<file path="config.mk">
export PLATFORM = asap7
export DESIGN_NAME = fetch_sequencer
export DESIGN_NICKNAME = d
export VERILOG_FILES = /design/src/rtl/fetch_sequencer.sv
export SDC_FILE = /design/constraint.sdc
export NUM_CORES = 1
export LEC_CHECK = 0
export BUFFER_PORTS_ARGS = -buffer_cell BUFx2_ASAP7_75t_R
export CAP_MARGIN = 20
export CORE_ASPECT_RATIO = 1.1
export CORE_MARGIN = 0.75
export CORE_UTILIZATION = 51
export CORNER = WC
export DETAILED_ROUTE_END_ITERATION = 8
export PLACE_DENSITY = 0.94
export SYNTH_ARGS = -nofsm -noshare
export SYNTH_HDL_FRONTEND = slang
export SYNTH_SLANG_ARGS = --single-unit
</file>
<file path="constraint.sdc">
# times in ps, capacitances in fF
create_clock -name clk -period 550 [get_ports clk]
set_clock_uncertainty 5 [all_clocks]
set_input_delay 82.5 -clock clk [delete_from_list [all_inputs] [get_ports clk]]
set_output_delay 82.5 -clock clk [all_outputs]
set_load 3 [all_outputs]
</file>
<file path="src/rtl/fetch_sequencer.sv">
// Fetch/branch sequencer: decodes branch and halt opcodes from the ROM word at
// pc and issues load/branch requests to an external program counter.
module fetch_sequencer #(
  parameter int rom_size    = 512,
  parameter int instr_width = 9,
  parameter int reg_width   = 8,
  localparam int PW         = $clog2(rom_size) + 1
) (
  input  logic                        clk,
  input  logic                        rst_n,
  input  logic                        go,
  input  logic [PW-1:0]               go_addr,
  input  logic [PW-1:0]               pc,
  input  logic [instr_width-1:0]      instr,
  input  logic [instr_width-1:0]      operand,
  input  logic                        flag_we,
  input  logic                        flag_d,
  output logic                        start,
  output logic [PW-1:0]               start_addr,
  output logic                        branch,
  output logic                        taken,
  output logic signed [reg_width-1:0] target,
  output logic                        running,
  output logic                        done,
  output logic [15:0]                 instr_count
);

  localparam logic [3:0] OP_BR  = 4'b1101;
  localparam logic [3:0] OP_BRF = 4'b1110;

  typedef enum logic [1:0] {IDLE, RUN, HALT} state_t;

  state_t        state_q, state_d;
  logic          flag_q, flag_nxt;
  logic [PW-1:0] halt_pc_q, halt_pc_d;
  logic [15:0]   instr_count_q, instr_count_d;

  logic [3:0] opcode;
  logic       is_hlt;

  assign opcode      = instr[instr_width-1:instr_width-4];
  assign is_hlt      = &instr;
  assign instr_count = instr_count_q;

  // Output decode: branch controls come straight from the current ROM words.
  always_comb begin
    start      = 1'b0;
    start_addr = '0;
    branch     = 1'b0;
    taken      = 1'b0;
    target     = '0;
    running    = 1'b0;
    done       = 1'b0;
    unique case (state_q)
      RUN: begin
        running = 1'b1;
        if (is_hlt) begin
          start      = 1'b1;
          start_addr = pc;
        end else if (opcode == OP_BR) begin
          branch = 1'b1;
          taken  = 1'b1;
          target = $signed(operand[reg_width-1:0]);
        end else if (opcode == OP_BRF) begin
          branch = 1'b1;
          taken  = flag_q;
          target = $signed(operand[reg_width-1:0]);
        end
      end
      HALT: begin
        start      = 1'b1;
        done       = 1'b1;
        start_addr = go ? go_addr : halt_pc_q;
      end
      default: begin
        start      = 1'b1;
        start_addr = go_addr;
      end
    endcase
  end

  always_comb begin
    state_d       = state_q;
    flag_nxt      = flag_q;
    halt_pc_d     = halt_pc_q;
    instr_count_d = instr_count_q;
    unique case (state_q)
      RUN: begin
        if (flag_we) flag_nxt = flag_d;
        if (is_hlt) begin
          state_d   = HALT;
          halt_pc_d = pc;
        end else if (instr_count_q != 16'hFFFF) begin
          instr_count_d = instr_count_q + 16'd1;
        end
      end
      IDLE, HALT: begin
        if (go) begin
          state_d       = RUN;
          instr_count_d = '0;
          flag_nxt      = 1'b0;
        end
      end
      default: state_d = IDLE;
    endcase
  end

  always_ff @(posedge clk) begin
    if (!rst_n) begin
      state_q       <= IDLE;
      flag_q        <= 1'b0;
      halt_pc_q     <= '0;
      instr_count_q <= '0;
    end else begin
      state_q       <= state_d;
      flag_q        <= flag_nxt;
      halt_pc_q     <= halt_pc_d;
      instr_count_q <= instr_count_d;
    end
  end

endmodule

</file>
==> results of run 1 <==
worst max-delay path: stages, from the launching register on:
cell and delay [ps]:
DFFHQNx1 97, INVx3 37, NAND2x2 26, INVx3 32, AND3x1 79, AND2x2 47, BUFx2 35
metrics by stage:
step                 util  instances
floorplan               -        246
CTS                 0.634        359
global placement    0.617        347
detailed placement  0.617        347
finish              0.638        361
global route        0.638        361
final cells by class:
cell class / count / share of cell area
timing repair buffer: 88 / 0.187
multi-input combinational: 146 / 0.458
tap: 56 / 0.0475
inverter: 34 / 0.0450
clock buffer: 8 / 0.0170
sequential: 29 / 0.246
routing by layer:
metal  vias up  wire (microns)
M1         966               -
M2        1258             196
M3         206             302
M4          57              74
M5           0              38
M6           0               0
M7           -               0
flip-flops by register name, summed over array words and instances (netlist names):
| register | count |
|---|---|
| flag_q | 1 |
| halt_pc_q | 10 |
| instr_count | 16 |
| state_q | 2 |
where the power goes:
| group | internal [mW] | switching (mW) | total [mW] | leakage, nW |
|---|---|---|---|---|
| Sequential | 0.0493 | 0.000385 | 0.0497 | 73.1 |
| Combinational | 0.00973 | 0.0120 | 0.0221 | 359 |
| Clock | 0.0113 | 0.0159 | 0.0273 | 7.54 |
| Total | 0.0703 | 0.0284 | 0.0991 | 440 |
kinds of logic after synthesis:
kind of cell / count (synthesis)
AND/OR/NAND/NOR: 81
flip-flops: 29
XOR/XNOR: 1
AO/OA/AOI/OAI: 62
buffers and inverters: 73
what timing repair did:
item	CTS	global route
setup buffers	2	2
resized for setup	1	1
setup endpoints to repair	7	18
pin swaps	1	1
gates cloned	2	0
hold buffers	0	0
Yosys cell counts, types with 4 or more instances:
library cell  instances
INVx1                32
BUFx2                30
DFFHQNx1             29
NAND2x1              18
AND2x2               14
AO32x1               14
OA211x2              11
AND3x1               10
OR3x1                 8
AO21x1                7
AOI22x1               7
OAI22x1               7
OR4x1                 7
NOR2x1                6
OR2x2                 6
AO221x1               5
BUFx3                 4
BUFx6f                4
OA21x2                4
OAI21x1               4
worst paths after layout:
kind,cells after the start,slack [ps],endpoint,from
setup / recovery,6,34,target[6],state_q[0]
hold / removal,2,50,halt_pc_q[5],pc[5]
hold reg to reg,1,78,instr_count[7],instr_count[7]
setup reg to reg,5,79,instr_count[13],instr_count[0]
==> flow_metrics.py, run 1 <==
metrics = {
    "outcome": {
        "status": "finished, final reports clean",
    },
    "clocking": {
        "tritoncts": "built",
        "clk_transition_reported_paths_ps": 41,
        "h-tree-depth": 2,
        "clock_tree.buffer_depth": 2,
        "clock-sinks": 29,
        "clockRootBuffer": "BUFx2",
        "cts-buffers-inserted": 5,
        "insertion_delay_ps": 73,
    },
    "power_and_ir_drop": {
        "p_leak_nw": 440,
        "power_uw": 99.1,
        "irDropWorstVdd_mv": 0.703,
        "power_density_nw_per_um2": 2880,
    },
    "die": {
        "row_count": 28,
        "core_area_sq_um": 53.9,
        "starting_density_of_the_core": 0.533,
        "die_w_microns": 8.66,
        "i_o_pin_count": 82,
        "die_area_sq_um": 81.1,
        "die_h_microns": 9.37,
    },
    "setup_path": {
        "worstPathArrival_ps": 429,
        "startpoint_type": "flip-flop",
        "worst_setup_path_end_kind": "primary output",
        "timing.setup.critical_path_class": "reg2out",
        "critPathRequiredTime_ps": 463,
        "critical_path_peak_fanout": 10,
    },
    "global_route": {
        "grt-busiest-layer": "M3",
        "grt.overflow.total": 0,
        "globalRoutem3Util": 0.193,
        "first_pass_grt_wire_length_microns": 978,
        "grtUsageTotal": 0.0905,
        "use_m4": 0.0408,
        "grt_pass1_vias": 2387,
        "grt.m2_usage": 0.171,
        "pin_count_of_the_biggest_net_entering_global_routing": 31,
    },
    "sta": {
        "slew_violations": 0,
        "report.final.hold_viol_count": 0,
        "finalSetupViolCount": 0,
        "worst_slew_margin_rel": 0.540,
        "post-route-min-period_ps": 516,
        "finalWorstSetupSlack_ps": 33.6,
        "setup_repair_after_global_routing_missed_its_margin": "false",
        "fin_worst_hold_slack_ps": 50.3,
        "min_period_over_period": 0.939,
        "max_freq_ghz": 1.94,
        "tns_ps": 0,
        "timing_worst_slew_pin_value_ps": 147,
    },
    "layout": {
        "layout.filler_cells": 293,
        "final_nets": 347,
        "drive_gt1_frac": 0.456,
        "most-common-layout-cells": "BUFx2, INVx1, DFFHQNx1",
        "final_area_sq_um": 34.4,
        "syn2layout_area_growth_pct": 19.6,
        "layout_commonest_cell": "BUFx2",
        "multi_input_area_sq_um": 15.7,
        "num_antenna_cells": 0,
        "seqCellArea_sq_um": 8.46,
    },
    "route": {
        "vias_per_cell": 6.89,
        "drt-total-wl_microns": 612,
        "initialDrtViolationCount": 58,
        "routedWlPerCell_microns": 1.70,
        "route.detailed.drc": 0,
        "routed-via-count": 2487,
        "first_pass_iters": 4,
        "ant_nets": 0,
    },
    "placement": {
        "placed_area_sq_um": 33.2,
        "port_buffers": 80,
        "detailedPlace.worstSlack_ps": 49.7,
        "place_hpwl_microns": 454,
        "gp_congestion": 0.543,
    },
    "synth": {
        "post_synthesis_compound_gate_area_fraction": 0.263,
        "syn_nets": 289,
        "post_synth_fa_ha_maj_area_fraction": 0,
        "ys_seq_elements": 29,
        "yosys.area.top_type": "DFFHQNx1",
        "main_flop_type_after_synthesis": "DFFHQNx1",
        "synthSimpleGateAreaFrac": 0.271,
        "synth_area_per_cell_sq_um": 0.117,
        "synthXorXnorAreaFrac": 0.00558,
        "synth_top_cells_by_area": "DFFHQNx1, BUFx2, AO32x1",
        "synth.top_cell.area_share": 0.294,
        "synth_comb_area_leader": "simple AND/OR/NAND/NOR gates",
        "async_flop_share": 0,
        "synth_warnings": 1,
        "syn_inst": 246,
        "portion_of_the_post_synthesis_area_used_by_sequential_elements": 0.294,
        "mappedNetlistArea_sq_um": 28.7,
        "synth_cell_types": 33,
    },
    "hold_path": {
        "worstHoldPathType": "in2reg",
    },
    "job": {
        "drv_cap": 0,
    },
}
Power figures use the tool's default switching activity.
==> run 2: changes to the inputs <==
- CORE_UTILIZATION: 51 -> 55
- PLACE_DENSITY: 0.94 -> 0.95
- clock period: 550 -> 650 ps (I/O delays scaled with it)
==> flow_metrics.py, run 2 (synthesized netlist as in run 1, its figures left out) <==
metrics = {
    "setup_path": {
        "critPathTopFamily": "buffers and inverters",
        "worst_setup_path_end_kind": "primary output",
        "path_cells": "INVx3 -> NAND2x2 -> INVx2 -> NAND2x2 -> OAI22x1 -> AO32x1 -> BUFx2",
        "worstPathArrival_ps": 487,
        "critical-path-top-cell-by-count": "NAND2x2",
        "critPathRequiredTime_ps": 548,
        "critPathBufInv": 3,
        "critical-path-slowest-cell": "DFFHQNx1",
        "startpoint_type": "flip-flop",
        "worst_r2r_startpoint": "instr_count[0]",
        "cpPeakStageDelay_ps": 97,
        "critical_path_peak_fanout": 14,
        "timing.setup.critical_path_class": "reg2out",
        "critPathLaunch": "state_q[0]",
    },
    "hold_path": {
        "worstHoldPathType": "in2reg",
        "min_from": "pc[1]",
    },
    "die": {
        "core_area_sq_um": 50.0,
        "starting_density_of_the_core": 0.575,
        "row_count": 27,
        "i_o_pin_count": 82,
        "die_area_sq_um": 76.2,
        "die_h_microns": 9.08,
        "die_w_microns": 8.39,
    },
    "layout": {
        "multi_input_area_sq_um": 15.6,
        "most-common-layout-cells": "BUFx2, INVx1, DFFHQNx1",
        "syn2layout_area_growth_pct": 17.9,
        "layout_commonest_cell": "BUFx2",
        "final_nets": 339,
        "seqCellArea_sq_um": 8.46,
        "drive_gt1_frac": 0.441,
        "layout.filler_cells": 258,
        "number_of_flip_flops_under_the_largest_register_name": 16,
        "num_antenna_cells": 0,
    },
    "sta": {
        "post-route-min-period_ps": 590,
        "slew_violations": 0,
        "worst_slew_margin_rel": 0.349,
        "finalWorstSetupSlack_ps": 60.2,
        "report.final.hold_viol_count": 0,
        "finalSetupViolCount": 0,
        "setup_repair_after_global_routing_missed_its_margin": "false",
        "min_period_over_period": 0.907,
        "timing_worst_slew_pin_value_ps": 208,
        "max_freq_ghz": 1.70,
        "fin_worst_hold_slack_ps": 59.6,
        "tns_ps": 0,
    },
    "route": {
        "initialDrtViolationCount": 73,
        "routed-via-count": 2393,
        "route.detailed.drc": 0,
        "drt-total-wl_microns": 564,
        "ant_nets": 0,
        "routedWlPerCell_microns": 1.61,
        "first_pass_iters": 4,
        "vias_per_cell": 6.82,
    },
    "placement": {
        "place_hpwl_microns": 439,
        "detailedPlace.worstSlack_ps": 106,
        "gp_congestion": 0.533,
        "port_buffers": 80,
    },
    "job": {
        "drv_cap": 0,
    },
    "clocking": {
        "clk_transition_reported_paths_ps": 48,
        "tritoncts": "built",
        "clockRootBuffer": "BUFx2",
        "clock_tree.buffer_depth": 2,
        "h-tree-depth": 2,
        "cts-buffers-inserted": 5,
        "post-cts-setup-buffers": 0,
        "insertion_delay_ps": 77,
        "clock-sinks": 29,
    },
    "global_route": {
        "grtUsageTotal": 0.0931,
        "first_pass_grt_wire_length_microns": 902,
        "pin_count_of_the_biggest_net_entering_global_routing": 31,
        "grt_pass1_vias": 2248,
        "grt.overflow.total": 0,
    },
    "power_and_ir_drop": {
        "power_density_nw_per_um2": 2690,
        "power_frac_comb": 0.200,
        "p_leak_nw": 434,
        "p_seq_frac": 0.463,
        "clock_power_share": 0.338,
        "irDropWorstVdd_mv": 0.633,
        "power_switching_uw": 25.3,
        "internal-power_uw": 65.2,
        "p_sw_frac": 0.278,
    },
    "outcome": {
        "status": "finished, final reports clean",
    },
}
==> run 2: per-layer routing <==
layer,global-route usage,vias up,routed length [microns]
M1,-,949,-
M2,0.175,1222,185
M3,0.191,171,273
M4,0.0536,51,68
M5,0.0352,0,37
M6,0,0,0
M7,0,-,0
==> run 2: timing repair <==
item                       in CTS  in global routing
setup endpoints to repair       0                  7
gates resized for setup         0                  0
hold buffers                    0                  0
==> run 2: worst register-to-register path, delay by kind of cell (launching register included) <==
kind,cells,stage delay (ps)
AO/OA/AOI/OAI,1,62
flip-flops,1,113
AND/OR/NAND/NOR,4,288
==> run 2: cell type report <==
class                           instances  share of cell area
Clock buffer                            8              0.0237
Sequential cell                        29               0.250
Timing Repair Buffer                   81               0.174
Inverter                               34              0.0452
Multi-Input combinational cell        145               0.460
Tap cell                               54              0.0465
==> run 2: path summary, 6_finish.rpt <==
kind                     endpoint  slack, ps  cells after the start
setup / recovery    start_addr[9]         60                      7
hold / removal       halt_pc_q[1]         60                      2
setup reg to reg  instr_count[12]        159                      5
hold reg to reg    instr_count[7]         79                      1
==> run 2: through the flow <==
step	utilization	cells	instance area (sq um)	power [mW]
after global routing	0.677	351	33.9	0.0932
after floorplan	-	246	28.7	0.0571
after detailed placement	0.659	342	33.0	0.0619
after global placement	0.659	342	33.0	0.0618
final	0.677	351	33.9	0.0909
after CTS	0.675	350	33.8	0.0908
==> run 2: power by group through the flow <==
stage / Combinational [mW] / Clock [mW] / Sequential (mW)
after floorplan: 0.0134 / 0 / 0.0438
after CTS: 0.0181 / 0.0306 / 0.0421
after global placement: 0.0179 / 0 / 0.0439
after detailed placement: 0.0181 / 0 / 0.0439
after global routing: 0.0191 / 0.0320 / 0.0421
final: 0.0182 / 0.0307 / 0.0421
==> run 3: changes to the inputs <==
- CTS_BUF_LIST: not set -> BUFx16f_ASAP7_75t_R
==> flow_metrics.py, run 3 (synthesized netlist as in run 1, its figures left out) <==
metrics = {
    "placement": {
        "port_buffers": 80,
        "placed_area_sq_um": 33.0,
        "place_hpwl_microns": 439,
        "detailedPlace.worstSlack_ps": 106,
        "gp_congestion": 0.533,
        "place.detailed.instances": 342,
    },
    "sta": {
        "fin_worst_hold_slack_ps": 80.5,
        "report.final.hold_viol_count": 0,
        "tns_ps": 0,
        "post-route-min-period_ps": 605,
        "min_period_over_period": 0.931,
        "finalWorstSetupSlack_ps": 44.7,
        "timing_worst_slew_pin_value_ps": 192,
        "max_freq_ghz": 1.65,
        "setup_repair_after_global_routing_missed_its_margin": "false",
        "worst_slew_margin_rel": 0.401,
        "slew_violations": 0,
        "finalSetupViolCount": 0,
    },
    "layout": {
        "final_core_util": 0.695,
        "drive_gt1_frac": 0.443,
        "layout_commonest_cell": "BUFx2",
        "num_antenna_cells": 0,
        "syn2layout_area_growth_pct": 21.0,
        "most-common-layout-cells": "BUFx2, INVx1, DFFHQNx1",
        "number_of_flip_flops_under_the_largest_register_name": 16,
        "layout.filler_cells": 256,
        "final_nets": 338,
        "final_area_sq_um": 34.7,
        "multi_input_area_sq_um": 15.5,
        "fin_cells": 350,
        "seqCellArea_sq_um": 8.46,
    },
    "global_route": {
        "first_pass_grt_wire_length_microns": 934,
        "grtUsageTotal": 0.0977,
        "pin_count_of_the_biggest_net_entering_global_routing": 31,
        "grt.overflow.total": 0,
        "grt_pass1_vias": 2280,
    },
    "route": {
        "route.detailed.drc": 0,
        "ant_nets": 0,
        "routedWlPerCell_microns": 1.65,
        "wl_m3_microns": 282,
        "routed-via-count": 2363,
        "drt-total-wl_microns": 579,
        "first_pass_iters": 4,
        "wl_m2_microns": 189,
        "vias_per_cell": 6.75,
        "wl_m4_microns": 69,
        "initialDrtViolationCount": 85,
    },
    "power_and_ir_drop": {
        "p_leak_nw": 458,
        "irDropWorstVdd_mv": 1.32,
        "power_uw": 123,
        "power_density_nw_per_um2": 3530,
    },
    "setup_path": {
        "timing.setup.critical_path_class": "reg2out",
        "worstPathArrival_ps": 503,
        "startpoint_type": "flip-flop",
        "worst_setup_path_end_kind": "primary output",
        "critPathLaunch": "state_q[0]",
        "path_cells": "INVx3 -> NAND2x2 -> INVx2 -> NAND2x2 -> OAI22x1 -> AO32x1 -> BUFx2",
        "critPathBufInv": 3,
        "timing.reg2reg.worst_path_depth": 5,
        "worst_r2r_endpoint": "instr_count[12]",
        "worstSetupEndpoint": "start_addr[9]",
        "regToRegSetupSlack_ps": 169,
        "critical-path-slowest-cell": "NAND2x2",
        "worst_r2r_startpoint": "instr_count[0]",
        "critical_path_peak_fanout": 28,
        "worstSetupPathDepth": 7,
        "critPathRequiredTime_ps": 548,
        "cpPeakStageDelay_ps": 102,
        "critPathTopFamily": "simple AND/OR/NAND/NOR gates",
        "critical-path-top-cell-by-count": "NAND2x2",
    },
    "outcome": {
        "status": "finished, final reports clean",
    },
    "clocking": {
        "clockRootBuffer": "BUFx16f",
        "hold_buffers": 0,
        "clock-sinks": 29,
        "postCtsResizedCells": 0,
        "h-tree-depth": 2,
        "cts-buffers-inserted": 5,
        "post-cts-setup-buffers": 0,
        "clock_tree.buffer_depth": 2,
        "insertion_delay_ps": 55,
        "tritoncts": "built",
        "clk_transition_reported_paths_ps": 14,
    },
    "die": {
        "die_area_sq_um": 76.2,
        "i_o_pin_count": 82,
        "starting_density_of_the_core": 0.575,
        "die_w_microns": 8.39,
        "die_h_microns": 9.08,
        "row_count": 27,
        "core_area_sq_um": 50.0,
    },
    "hold_path": {
        "worstHoldPathType": "reg2reg",
        "timing.hold.worst_path_depth": 1,
    },
    "job": {
        "drv_cap": 0,
    },
}
## run 3: cell count changes in the layout (fill, tap and decap cells not counted), sizes merged
cell	before	now
NAND2	21	20
BUF	89	86
INV	34	37
## run 3: worst reg2reg max path, stage delays in order, from the launching register on
cell and delay [ps]:
DFFHQNx1 103, OR4x1 102, OR3x1 74, NOR2x1 75, AO221x1 62, AND3x1 38
## run 3: where the power goes
part / switching, mW / internal (mW)
Combinational: 0.00977 / 0.00806
Clock: 0.0194 / 0.0422
Sequential: 0.000330 / 0.0425
Total: 0.0295 / 0.0928
## run 3: final cells by class
class,instances,area share
Multi-Input combinational cell,144,0.446
Tap cell,54,0.0453
Inverter,34,0.0441
Sequential cell,29,0.243
Clock inverter,3,0.00504
Clock buffer,5,0.0462
Timing Repair Buffer,81,0.170
## run 3: routing by layer
metal / vias to the layer above / share of wire / GRT usage
M1: 946 / - / -
M2: 1197 / 0.33 / 0.182
M3: 175 / 0.49 / 0.199
M4: 45 / 0.12 / 0.0570
M5: 0 / 0.066 / 0.0399
M6: 0 / 0 / 0
M7: - / 0 / 0
## run 3: worst min-delay path by stage
stage	start	end	slack, ps
2_1_floorplan	instr_count[7]	instr_count[7]	74
3_3_place_gp	instr_count[7]	instr_count[7]	78
3_5_place_dp	instr_count[7]	instr_count[7]	80
4_1_cts	instr_count[7]	instr_count[7]	80
5_1_grt	instr_count[7]	instr_count[7]	84
6_report	instr_count[7]	instr_count[7]	81
